--- src/rtl/cu_ctrl_pipe_pkg.sv ---
// Shared types for the control-word pipeline: select enums, the packed
// control word carried down the pipe, and its reset/bubble value.
package cu_ctrl_pipe_pkg;

    typedef enum logic [1:0] {
        ctrlDefault = 2'd0,
        ctrlJ       = 2'd1,
        ctrlJAL     = 2'd2,
        ctrlJR      = 2'd3
    } jctrl;

    typedef enum logic [1:0] {
        ctrlALURESULT = 2'd0,
        ctrlMEMDATA   = 2'd1,
        ctrlPC4       = 2'd2,
        ctrlLUI       = 2'd3
    } wctrl;

    typedef enum logic [1:0] {
        ctrlLSB     = 2'd0,
        ctrlSIGNEXT = 2'd1,
        ctrlZEROEXT = 2'd2,
        ctrlMSB     = 2'd3
    } ectrl;

    localparam int WDEST_W = 5;

    // 15-bit decoded control word
    typedef struct packed {
        jctrl               jsel;
        wctrl               wsel;
        ectrl               esel;
        logic               regwen;
        logic               dmemren;
        logic               dmemwen;
        logic               halt;
        logic [WDEST_W-1:0] wdest;
    } ctrl_word_t;

    localparam ctrl_word_t CTRL_NOP = '{
        jsel:    ctrlDefault,
        wsel:    ctrlALURESULT,
        esel:    ctrlLSB,
        regwen:  1'b0,
        dmemren: 1'b0,
        dmemwen: 1'b0,
        halt:    1'b0,
        wdest:   '0
    };

    // A load that writes a real register (r0 writes never create a hazard)
    function automatic logic isLoad(input ctrl_word_t c);
        return c.dmemren & c.regwen & (c.wdest != '0);
    endfunction

endpackage

--- src/rtl/cu_ctrl_stage.sv ---
// One control pipeline register: flush beats hold, hold beats bubble,
// otherwise the stage loads from its predecessor (or from ID for stage 0).
module cu_ctrl_stage
    import cu_ctrl_pipe_pkg::*;
(
    input  logic       CLK,
    input  logic       RST,
    input  logic       flush,
    input  logic       hold,
    input  logic       bubble,
    input  logic       prevValid,
    input  ctrl_word_t prevCtrl,
    output logic       valid,
    output ctrl_word_t ctrl
);

    // Stage register update; the ctrl word is left untouched on flush/bubble
    // since it is ignored whenever valid is low.
    always_ff @(posedge CLK or posedge RST) begin
        if (RST) begin
            valid <= 1'b0;
            ctrl  <= CTRL_NOP;
        end else if (flush) begin
            valid <= 1'b0;
        end else if (!hold) begin
            if (bubble) begin
                valid <= 1'b0;
            end else begin
                valid <= prevValid;
                ctrl  <= prevCtrl;
            end
        end
    end

endmodule

--- src/rtl/cu_ctrl_pipe.sv ---
// Control-word pipeline for the pipelined MIPS core: carries the decoded
// control word from ID through STAGES registers, with per-stage stall and
// flush, load-use bubble insertion, jump redirect and a sticky halt.
module cu_ctrl_pipe
    import cu_ctrl_pipe_pkg::*;
#(
    parameter int STAGES = 3,
    parameter int REGW   = 5,
    parameter int JSTAGE = 0
) (
    input  logic                     CLK,
    input  logic                     RST,
    input  logic                     in_valid,
    input  ctrl_word_t               in_ctrl,
    input  logic [REGW-1:0]          in_rs,
    input  logic [REGW-1:0]          in_rt,
    output logic                     in_ready,
    input  logic [STAGES-1:0]        stall,
    input  logic [STAGES-1:0]        flush,
    output logic [STAGES-1:0]        st_valid,
    output ctrl_word_t [STAGES-1:0]  st_ctrl,
    output logic                     lu_hazard,
    output logic                     redirect,
    output jctrl                     redirect_sel,
    output logic                     halted
);

    logic [STAGES-1:0] holdVec;
    logic [STAGES-1:0] flushEff;
    logic              redirKill;
    logic              inTake;

    // Effective hold: a stalled stage freezes itself and every younger stage
    always_comb begin
        holdVec = '0;
        for (int i = 0; i < STAGES; i++) begin
            holdVec[i] = |(stall >> i);
        end
    end

    assign lu_hazard = in_valid & st_valid[0] & isLoad(st_ctrl[0])
                     & ((REGW'(st_ctrl[0].wdest) == in_rs) | (REGW'(st_ctrl[0].wdest) == in_rt));

    assign redirect     = st_valid[JSTAGE] & (st_ctrl[JSTAGE].jsel != ctrlDefault) & ~flush[JSTAGE];
    assign redirect_sel = redirect ? st_ctrl[JSTAGE].jsel : ctrlDefault;

    assign in_ready = ~holdVec[0] & ~lu_hazard & ~halted;

    // Younger instructions are killed only on the edge where the jump itself
    // moves on; while it is held they are held too and the redirect persists.
    assign redirKill = redirect & ~holdVec[JSTAGE];
    assign inTake    = in_valid & in_ready & ~redirect;

    // Squash the registers that would receive the instructions currently in
    // stages 0..JSTAGE-1 (i.e. stages 1..JSTAGE); the ID input is gated above.
    always_comb begin
        flushEff = flush;
        for (int i = 1; i < STAGES; i++) begin
            if (i <= JSTAGE) begin
                flushEff[i] = flush[i] | redirKill;
            end
        end
    end

    for (genvar g = 0; g < STAGES; g++) begin : gStage
        if (g == 0) begin : gFirst
            cu_ctrl_stage uStage (
                .CLK       (CLK),
                .RST       (RST),
                .flush     (flushEff[0]),
                .hold      (holdVec[0]),
                .bubble    (1'b0),
                .prevValid (inTake),
                .prevCtrl  (in_ctrl),
                .valid     (st_valid[0]),
                .ctrl      (st_ctrl[0])
            );
        end else begin : gRest
            cu_ctrl_stage uStage (
                .CLK       (CLK),
                .RST       (RST),
                .flush     (flushEff[g]),
                .hold      (holdVec[g]),
                .bubble    (holdVec[g-1]),
                .prevValid (st_valid[g-1]),
                .prevCtrl  (st_ctrl[g-1]),
                .valid     (st_valid[g]),
                .ctrl      (st_ctrl[g])
            );
        end
    end

    // Sticky halt once a halt word sits valid in the last stage
    always_ff @(posedge CLK or posedge RST) begin
        if (RST) begin
            halted <= 1'b0;
        end else if (st_valid[STAGES-1] & st_ctrl[STAGES-1].halt) begin
            halted <= 1'b1;
        end
    end

endmodule

--- config.mk ---
export PLATFORM = ihp-sg13g2
export DESIGN_NAME = cu_ctrl_pipe
export DESIGN_NICKNAME = d
export VERILOG_FILES = /design/src/rtl/cu_ctrl_pipe_pkg.sv /design/src/rtl/cu_ctrl_stage.sv /design/src/rtl/cu_ctrl_pipe.sv
export SDC_FILE = /design/constraint.sdc
export NUM_CORES = 1
export LEC_CHECK = 0
export ABC_CLOCK_PERIOD_IN_PS = 2400
export CAP_MARGIN = 15
export CORE_MARGIN = 25
export CORE_UTILIZATION = 40
export DETAILED_ROUTE_END_ITERATION = 16
export DONT_BUFFER_PORTS = 1
export GPL_TIMING_DRIVEN = 0
export HOLD_SLACK_MARGIN = 0.03
export PLACE_DENSITY = 0.67
export SLEW_MARGIN = 20
export SYNTH_ARGS = -nofsm -noshare
export SYNTH_HDL_FRONTEND = slang
export SYNTH_SLANG_ARGS = --single-unit
--- constraint.sdc ---
create_clock -name CLK -period 2.4 [get_ports CLK]
set_clock_uncertainty 0.1 [all_clocks]
set_input_delay 0.48 -clock CLK [delete_from_list [all_inputs] [get_ports CLK]]
set_output_delay 0.48 -clock CLK [all_outputs]
set_load 0.05 [all_outputs]
==> impl_metrics.json, run 1 <==
{
  "grt_pass1_vias": 1338,
  "slew_violations": 0,
  "critPathKind": "reg2out",
  "place_congestion": 0.584,
  "critPathMaxStageDelay_ns": 0.81,
  "arrival_ns": 2.04,
  "cts_root_buf": "buf_4",
  "timing.fmax_mhz": 381,
  "grt_use_metal3": 0.0987,
  "worstPathCellList": "xor2_1, nor3_2, nand3_1, a221oi_1, nor2b_2",
  "cp_data_required_time_ns": 1.82,
  "track_usage": 0.0552,
  "synth_area_leaders": "dfrbpq_1 (64%), mux2_1 (20%), xor2_1 (2.3%)",
  "ys_seq_area_frac": 0.638,
  "finalSetupViolations": 1,
  "rsz0062_at_grt": "yes",
  "antenna_found_initial": 0,
  "hold_buffers": 0,
  "hold_start": "flush[2]",
  "die_y_um": 147,
  "crit_path_max_fanout": 6,
  "nWellTaps": 0,
  "ios": 88,
  "final_common_cell": "dfrbpq_1",
  "cts_buffers": 9,
  "switching_share": 0.327,
  "h-tree-depth": 3,
  "metal2_length_um": 4020,
  "fp.coreArea_um2": 9120,
  "r2r-end": "gStage[0].gFirst.uStage.valid",
  "switchingPower_uw": 847,
  "drv_fanout": 0,
  "final_nets": 201,
  "fp.dieW_um": 147,
  "ys_seq_elements": 49,
  "metal4_usage": 0,
  "antenna_cells": 0,
  "crit-reg2reg-launch": "gStage[0].gFirst.uStage.ctrl[2]",
  "sequentialPowerShare": 0.794,
  "vias_per_cell": 6.74,
  "clockBufferDepth": 2,
  "wl_um": 8420,
  "cp_slowest_cell": "a221oi_1",
  "clkPwrFrac": 0.126,
  "syn_avg_cell_area_um2": 26.0,
  "wl_metal4_um": 59,
  "holdCritPathClass": "in2reg",
  "p_leak_nw": 342,
  "period_share": 1.09,
  "maxCapViolCount": 0,
  "crit_path_end_kind": "output pin",
  "worst_pin_slew_ns": 0.992,
  "drt_iter0_drc": 64,
  "n_fill_cell": 515,
  "power_mw": 2.59,
  "die_area_um2": 21600,
  "synth_fp_nets": 179,
  "route.detailed.drc": 0,
  "firstDrtPassIters": 4,
  "clk_pin_slew_ns": 0.05,
  "r2r_slack_ns": 0.60,
  "antenna_left": 0,
  "start_kind": "flop",
  "startpoint": "gStage[0].gFirst.uStage.ctrl[2]",
  "finalCriticalPeriod_ns": 2.62,
  "metal3_length_um": 4340,
  "vdd_drop_max_uv": 3590,
  "cts.sinks": 49,
  "synth.distinct_cells": 25,
  "vias": 1159,
  "drive_gt1_frac": 0.157,
  "syn_area_um2": 3760,
  "failed_checks": "negative setup slack",
  "synthCells": 145,
  "r2r_cells": 5,
  "fin_util": 0.443,
  "hold_viol": 0,
  "synth_warnings": 1,
  "cts_tree": "done",
  "portBuffers": 0,
  "wire_per_inst_um": 49.0,
  "p_per_area_nw_per_um2": 642,
  "rows": 25,
  "status": "finished, violations left",
  "synth_top_area_frac": 0.638,
  "syn_to_final_growth_pct": 7.33,
  "mostFrequentLayoutCells": "dfrbpq_1 (44), mux2_1 (42), buf_1 (14)",
  "grt_pass1_wl_um": 12100,
  "hpwlAfterDp_um": 7060,
  "gr-total-overflow": 0,
  "slew_headroom": 0.605,
  "setup_ws_ns": -0.222,
  "clk_latency_ns": 0.24,
  "top_usage_layer": "Metal2",
  "yosys.area.top_type": "dfrbpq_1",
  "crit_end": "in_ready",
  "start_util": 0.413,
  "grt_max_degree": 9,
  "combPwrFrac": 0.081,
  "internal_power_mw": 1.74,
  "metal2_usage": 0.125
}
## power groups by stage
stage | Combinational [mW] | Clock, mW | Sequential [mW]
global route | 0.235 | 0.362 | 2.09
floorplan | 0.178 | 0 | 1.98
finish | 0.209 | 0.326 | 2.06
CTS | 0.211 | 0.333 | 2.07
detailed placement | 0.207 | 0 | 2.08
global placement | 0.193 | 0 | 2.07
## registers in the layout, indices dropped and copies added, names as in the netlist
| signal | count |
|---|---|
| gStage.gFirst.uStage.valid | 1 |
| gStage.gRest.uStage.ctrl | 30 |
| gStage.gRest.uStage.valid | 2 |
| halted | 1 |
| gStage.gFirst.uStage.ctrl | 15 |
## layer usage
layer   vias up  share of wire
Metal1      592              -
Metal2      559           0.48
Metal3        8           0.52
Metal4        0         0.0070
Metal5        -              0
## logic make-up (layout without fill, tap and decap cells)
group,count (synthesis),after routing,synth area share
simple gates,22,22,0.0583
buf+inv,11,38,0.0280
compound gates,9,9,0.0241
flops,49,49,0.638
xor+xnor,10,10,0.0386
mux,44,44,0.213
## cell type report
cell class	count	area [um2]	area share
buffer	6	78.0	0.0193
clock buffer	9	131	0.0323
clock inverter	7	38.1	0.00943
inverter	5	27.2	0.00674
multi-input combinational	85	1280	0.316
sequential	49	2410	0.597
timing repair buffer	11	79.8	0.0198
## worst min path at each step
stage / to / cells after the start
floorplan: gStage[1].gRest.uStage.valid / 2
global placement: gStage[1].gRest.uStage.valid / 2
detailed placement: gStage[1].gRest.uStage.valid / 2
CTS: gStage[2].gRest.uStage.valid / 1
global route: gStage[1].gRest.uStage.valid / 1
finish: gStage[2].gRest.uStage.valid / 1
## worst max-delay path: cells and delay by family (launching register included)
family | cells | cell delay (ns)
flops | 1 | 0.30
compound gates | 1 | 0.81
simple gates | 3 | 0.58
xor+xnor | 1 | 0.12
## cell usage after synthesis
| library cell | number |
|---|---|
| dfrbpq_1 | 49 |
| mux2_1 | 42 |
| xor2_1 | 6 |
| inv_1 | 5 |
| o21ai_1 | 5 |
| xnor2_1 | 4 |
| buf_1 | 3 |
| nor2_2 | 3 |
| nor3_1 | 3 |
| a21oi_1 | 2 |
| and2_1 | 2 |
| buf_8 | 2 |
| mux2_2 | 2 |
| nand2_1 | 2 |
| nand3_1 | 2 |
| nand4_1 | 2 |
| nor2_1 | 2 |
| nor2b_1 | 2 |
| a21o_1 | 1 |
| a221oi_1 | 1 |
| buf_2 | 1 |
| nand2b_2 | 1 |
| nand3b_1 | 1 |
| nor3_2 | 1 |
| nor4_1 | 1 |
## through the flow
step	TNS, ns	setup slack (ns)	hold slack, ns	instances	cell area (um2)
4_1_cts	-0.251	-0.251	0.191	172	4040
5_1_grt	-0.368	-0.368	0.171	172	4040
3_5_place_dp	-0.323	-0.323	0.223	156	3840
3_3_place_gp	-0.317	-0.317	0.197	145	3760
6_report	-0.222	-0.222	0.197	172	4040
2_1_floorplan	0	0.0144	0.182	145	3760
## timing repair
action / in CTS / in global routing
pin swaps: 7 / 0
gates resized for setup: 8 / 0
setup endpoints to repair: 2 / 1
setup buffers: 0 / 0
Power figures use the tool's default switching activity.
==> inputs of run 2 (changes only) <==
--- a/config.mk
+++ b/config.mk
@@ -17,4 +17,5 @@
 export SLEW_MARGIN = 20
 export SYNTH_ARGS = -nofsm -noshare
 export SYNTH_HDL_FRONTEND = slang
+export SYNTH_HIERARCHICAL = 1
 export SYNTH_SLANG_ARGS = --single-unit
==> run 2 against run 1 <==
Against the previous run:
- the flow still finishes with violations (negative setup slack)
- fmax up 2.2%
- routed wire length fell by 2.5%
- sequential cell count is the same
- first-iteration DRC count shrank 3.1%
- worst hold slack lost 0.0067 ns
- register-to-register slack worse by 0.22 ns
- critical path type unchanged
==> impl_metrics.json, run 2 <==
{
  "pre_cts_ws_ns": -0.221,
  "crit_path_end_kind": "output pin",
  "maxCapViolCount": 0,
  "cp_data_required_time_ns": 1.82,
  "top_regs": "gStage.gRest.uStage/ctrl (30), gStage.gFirst.uStage/ctrl (15), gStage.gRest.uStage/valid (2)",
  "route.detailed.drc": 0,
  "combPwrFrac": 0.068,
  "synth_warnings": 6,
  "vias_per_cell": 6.80,
  "synth.distinct_cells": 22,
  "internal_power_mw": 1.55,
  "syn_area_um2": 3820,
  "arrival_ns": 1.99,
  "yosys-top-cells-count": "dfrbpq_1 (49), mux2_1 (30), mux2_2 (15), inv_1 (6), xor2_1 (6)",
  "timing.fmax_mhz": 390,
  "wire_per_inst_um": 47.7,
  "cts_root_buf": "buf_4",
  "wl_um": 8210,
  "cts_buffers": 9,
  "timing.hold.ws_ns": 0.191,
  "h-tree-depth": 3,
  "postCtsSetupBuffers": 0,
  "fp.dieW_um": 148,
  "p_leak_nw": 343,
  "slew_violations": 0,
  "holdCritPathClass": "in2reg",
  "sequentialPowerShare": 0.778,
  "final_nets": 201,
  "ys_seq_area_frac": 0.629,
  "grt_max_degree": 9,
  "r2r_slack_ns": 0.38,
  "crit_path_max_fanout": 6,
  "track_usage": 0.0535,
  "yosysMostFrequentCell": "dfrbpq_1",
  "design_area_um2": 4080,
  "slew_headroom": 0.642,
  "syn_avg_cell_area_um2": 26.1,
  "switchingPower_uw": 576,
  "cts.sinks": 49,
  "antenna_cells": 0,
  "vias": 1169,
  "largest_reg_flops": 30,
  "finalSetupViolations": 1,
  "synthCells": 146,
  "hold_buffers": 0,
  "cts_tree": "done",
  "synth_top_area_frac": 0.629,
  "drv_fanout": 0,
  "nWellTaps": 0,
  "fp.coreArea_um2": 9160,
  "critPathKind": "reg2out",
  "start_kind": "flop",
  "hpwlAfterDp_um": 6910,
  "gr-total-overflow": 0,
  "rows": 25,
  "drive_gt1_frac": 0.215,
  "mostFrequentLayoutCells": "dfrbpq_1 (44), mux2_1 (30), mux2_2 (15)",
  "grt_pass1_vias": 1310,
  "synth_area_leaders": "dfrbpq_1 (63%), mux2_1 (14%), mux2_2 (7.8%)",
  "period_share": 1.07,
  "hold_viol": 0,
  "place_congestion": 0.619,
  "portBuffers": 0,
  "die_y_um": 148,
  "antenna_found_initial": 0,
  "synthFlopType": "dfrbpq_1",
  "place_area_um2": 3890,
  "failed_checks": "negative setup slack",
  "status": "finished, violations left",
  "final_common_cell": "dfrbpq_1",
  "vdd_drop_max_uv": 1970,
  "finalCriticalPeriod_ns": 2.57,
  "grt_pass1_wl_um": 11800,
  "switching_share": 0.271,
  "ios": 88,
  "worst_pin_slew_ns": 0.897,
  "clk_pin_slew_ns": 0.05,
  "antenna_left": 0,
  "syn_to_final_growth_pct": 6.94,
  "start_util": 0.417,
  "rsz0062_at_grt": "yes",
  "clockBufferDepth": 2,
  "die_area_um2": 21800,
  "firstDrtPassIters": 4,
  "p_per_area_nw_per_um2": 521,
  "yosys.area.top_type": "dfrbpq_1",
  "ys_seq_elements": 49,
  "top_register": "gStage.gRest.uStage/ctrl",
  "clk_latency_ns": 0.24,
  "power_mw": 2.13,
  "n_fill_cell": 513,
  "setup_ws_ns": -0.165,
  "drt_iter0_drc": 62,
  "clkPwrFrac": 0.154
}
run 2: changes by cell type after synthesis, moves of 3 or more:
cell / change
mux2_2: +13
mux2_1: -12
buf_1: -3
nand2b_1: +3
nor2_2: -3
run 2: worst max-delay path: stages, from the launching register on:
cell and delay, ns:
dfrbpq_2 0.29, xor2_1 0.13, nor3_1 0.11, nand3_1 0.11
a221oi_1 0.75, nor3_2 0.35
run 2: worst paths after layout:
kind / startpoint / endpoint / depth (start not counted)
worst min-delay path: flush[1] / gStage[1].gRest.uStage/valid / 1
max in group asynchronous: RST / gStage[0].gFirst.uStage/ctrl[5] / 3
worst max register to register: gStage[0].gFirst.uStage/ctrl[3] / gStage[0].gFirst.uStage/valid / 8
worst min register to register: gStage[0].gFirst.uStage/ctrl[0] / gStage[0].gFirst.uStage/ctrl[0] / 1
worst max-delay path: gStage[0].gFirst.uStage/ctrl[3] / in_ready / 5
min in group asynchronous: RST / halted / 1
run 2: kinds of logic (layout without fill, tap and decap cells):
logic type	Yosys count	count (layout)	share of synthesized area
DFF	49	49	0.629
muxes	45	45	0.221
and+or+nand+nor	27	27	0.0689
xor gates and xnor gates	10	10	0.0380
buffers and inverters	9	34	0.0271
AOI/OAI and AO/OA	5	5	0.0143
other	1	2	0.00190
run 2: routing by layer:
metal / routed length [um] / GRT usage
Metal5: 0 / 0
Metal4: 202 / 0.00275
Metal3: 3470 / 0.0765
Metal2: 4540 / 0.143
run 2: power groups by stage:
stage                     clock (mW)  sequential [mW]  combinational [mW]
after floorplan                    0             1.61               0.127
after global placement             0             1.67               0.134
after detailed placement           0             1.68               0.144
after CTS                      0.336             1.67               0.144
after global routing           0.371             1.68               0.161
final                          0.327             1.65               0.146
run 2: layout make-up:
cell class                      count  area (um2)  area share
Buffer                              3        70.8      0.0173
Clock buffer                        9         131      0.0320
Clock inverter                      7        38.1     0.00933
Inverter                            6        32.7     0.00800
Multi-Input combinational cell     87        1320       0.324
Sequential cell                    49        2410       0.590
Tie cell                            2        14.5     0.00356
Timing Repair Buffer                9        65.3      0.0160
run 2: repair_timing:
item                                    in CTS  in global routing
endpoints found under the setup margin       1                  1
gates resized for setup                      6                  1
pin swaps                                    5                  1
cloned                                       0                  0
run 2: metrics by stage:
step	setup TNS, ns	util	cells
after global routing	-0.283	0.446	172
after floorplan	0	-	147
final	-0.165	0.446	172
after detailed placement	-0.221	0.425	156
after global placement	-0.193	0.417	147
after CTS	-0.196	0.445	172
==> inputs of run 3 (changes only) <==
--- a/config.mk
+++ b/config.mk
@@ -14,6 +14,7 @@
 export GPL_TIMING_DRIVEN = 0
 export HOLD_SLACK_MARGIN = 0.03
 export PLACE_DENSITY = 0.67
+export RECOVER_POWER = 50
 export SLEW_MARGIN = 20
 export SYNTH_ARGS = -nofsm -noshare
 export SYNTH_HDL_FRONTEND = slang
==> run 3 against run 2 <==
Against the previous run:
- the run still ends with negative setup slack unresolved
- cell count did not move
- setup slack gained 0.0014 ns
- routed wire length about the same
- clock power is essentially flat
- die area did not move
- via count grew 0.60%
- sequential cell count stayed put
- clock-buffer cell count did not move
- sequential share of layout area rose by 0.11 points
- critical endpoint unchanged
- largest power group unchanged
==> impl_metrics.json, run 3 (same netlist as run 2, synthesis figures left out) <==
{
  "r2r-end": "gStage[0].gFirst.uStage/valid",
  "final_common_cell": "dfrbpq_1",
  "pre_cts_ws_ns": -0.221,
  "vdd_drop_max_uv": 1970,
  "antenna_cells": 0,
  "wire_per_inst_um": 47.7,
  "critPathKind": "reg2out",
  "drv_fanout": 0,
  "ios": 88,
  "grt_max_degree": 9,
  "gr-total-overflow": 0,
  "p_per_area_nw_per_um2": 522,
  "postCtsSetupBuffers": 0,
  "status": "finished, violations left",
  "portBuffers": 0,
  "cts_root_buf": "buf_4",
  "clk_pin_slew_ns": 0.05,
  "wl_metal4_um": 198,
  "period_share": 1.07,
  "antenna_found_initial": 0,
  "final_nets": 201,
  "cts_tree": "done",
  "fin_tns_setup_ns": -0.164,
  "hold_buffers": 0,
  "layout.cells.non_filler": 172,
  "start_util": 0.417,
  "placedCellCount": 156,
  "crit_buf_inv": 0,
  "crit_end": "in_ready",
  "worstPathCellList": "xor2_1, nor3_1, nand3_1, a221oi_1, nor3_2",
  "cts_buffers": 9,
  "rsz0062_at_grt": "yes",
  "start_kind": "flop",
  "slew_headroom": 0.643,
  "vias": 1176,
  "top_register": "gStage.gRest.uStage/ctrl",
  "failed_checks": "negative setup slack",
  "route.detailed.drc": 0,
  "timing.hold.ws_ns": 0.190,
  "drive_gt1_frac": 0.209,
  "largest_reg_flops": 30,
  "crit_path_end_kind": "output pin",
  "critical_path_depth": 5,
  "grt_pass1_wl_um": 11800,
  "h-tree-depth": 3,
  "worst_pin_slew_ns": 0.896,
  "holdCritPathClass": "in2reg",
  "p_leak_nw": 343,
  "wl_um": 8210,
  "grt_pass1_vias": 1310,
  "hold_viol": 0,
  "startpoint": "gStage[0].gFirst.uStage/ctrl[3]",
  "setup_ws_ns": -0.164,
  "die_area_um2": 21800,
  "crit_path_max_fanout": 6,
  "metal3_length_um": 3470,
  "drt_iter0_drc": 66,
  "clockBufferDepth": 2,
  "design_area_um2": 4080,
  "r2r_cells": 8,
  "crit-reg2reg-launch": "gStage[0].gFirst.uStage/ctrl[3]",
  "cp_data_required_time_ns": 1.82,
  "finalCriticalPeriod_ns": 2.56,
  "firstDrtPassIters": 4,
  "vias_per_cell": 6.84,
  "top_regs": "gStage.gRest.uStage/ctrl (30), gStage.gFirst.uStage/ctrl (15), gStage.gRest.uStage/valid (2)",
  "fp.coreArea_um2": 9160,
  "track_usage": 0.0535,
  "arrival_ns": 1.98,
  "critPathMaxStageDelay_ns": 0.75,
  "fp.dieW_um": 148,
  "slew_violations": 0,
  "mostFrequentLayoutCells": "dfrbpq_1 (44), mux2_1 (30), mux2_2 (15)",
  "clk_latency_ns": 0.24,
  "die_y_um": 148,
  "path_delay_family": "compound AO/OA/AOI/OAI gates",
  "timing.fmax_mhz": 390,
  "nWellTaps": 0,
  "hold_depth": 1,
  "finalSetupViolations": 1,
  "metal2_length_um": 4540,
  "r2r_slack_ns": 0.39,
  "hpwlAfterDp_um": 6910,
  "maxCapViolCount": 0,
  "cp_slowest_cell": "a221oi_1",
  "rows": 25,
  "place_congestion": 0.619,
  "antenna_left": 0,
  "place_area_um2": 3890,
  "syn_to_final_growth_pct": 6.75,
  "cts.sinks": 49
}
==> run 3: cell count changes in the layout (fill, tap and decap cells not counted) <==
cell,change
nor3_1,+1
nor3_2,-1
==> run 3: per-stage QoR <==
| stage | power, mW | utilization |
|---|---|---|
| final | 2.13 | 0.445 |
| after global routing | 2.21 | 0.445 |
| after CTS | 2.15 | 0.445 |
| after detailed placement | 1.82 | 0.425 |
| after global placement | 1.80 | 0.417 |
| after floorplan | 1.74 | - |
==> run 3: area by class of cell <==
| cell class | count | area, um2 |
|---|---|---|
| Fill cell | 514 | 5090 |
| Multi-Input combinational cell | 87 | 1310 |
| Clock buffer | 9 | 131 |
| Timing Repair Buffer | 9 | 65.3 |
| Clock inverter | 7 | 38.1 |
| Inverter | 6 | 32.7 |
| Buffer | 3 | 70.8 |
| Sequential cell | 49 | 2410 |
| Tie cell | 2 | 14.5 |
==> run 3: metal layers <==
layer	vias to the layer above	track usage	share of wire
Metal1	597	-	-
Metal2	554	0.143	0.55
Metal3	25	0.0765	0.42
Metal4	0	0.00275	0.024
Metal5	-	0	0
==> run 3: how the worst min path moves through the flow <==
stage,endpoint,start,slack (ns)
floorplan,halted,halted,0.34
global placement,gStage[2].gRest.uStage/ctrl[14],gStage[2].gRest.uStage/ctrl[14],0.38
detailed placement,gStage[2].gRest.uStage/ctrl[10],gStage[2].gRest.uStage/ctrl[10],0.38
CTS,gStage[1].gRest.uStage/valid,flush[1],0.18
global route,gStage[2].gRest.uStage/valid,flush[2],0.16
finish,gStage[1].gRest.uStage/valid,flush[1],0.19
==> run 3: where the power goes <==
part           internal (mW)  total (mW)  switching, mW
clock network          0.147       0.328          0.181
registers               1.30        1.65          0.352
logic                  0.101       0.146         0.0443
total                   1.55        2.13          0.577
==> run 3: timing repair <==
item / CTS / global route
endpoints found under the setup margin: 1 / 1
pin swaps: 5 / 1
resized for setup: 6 / 1
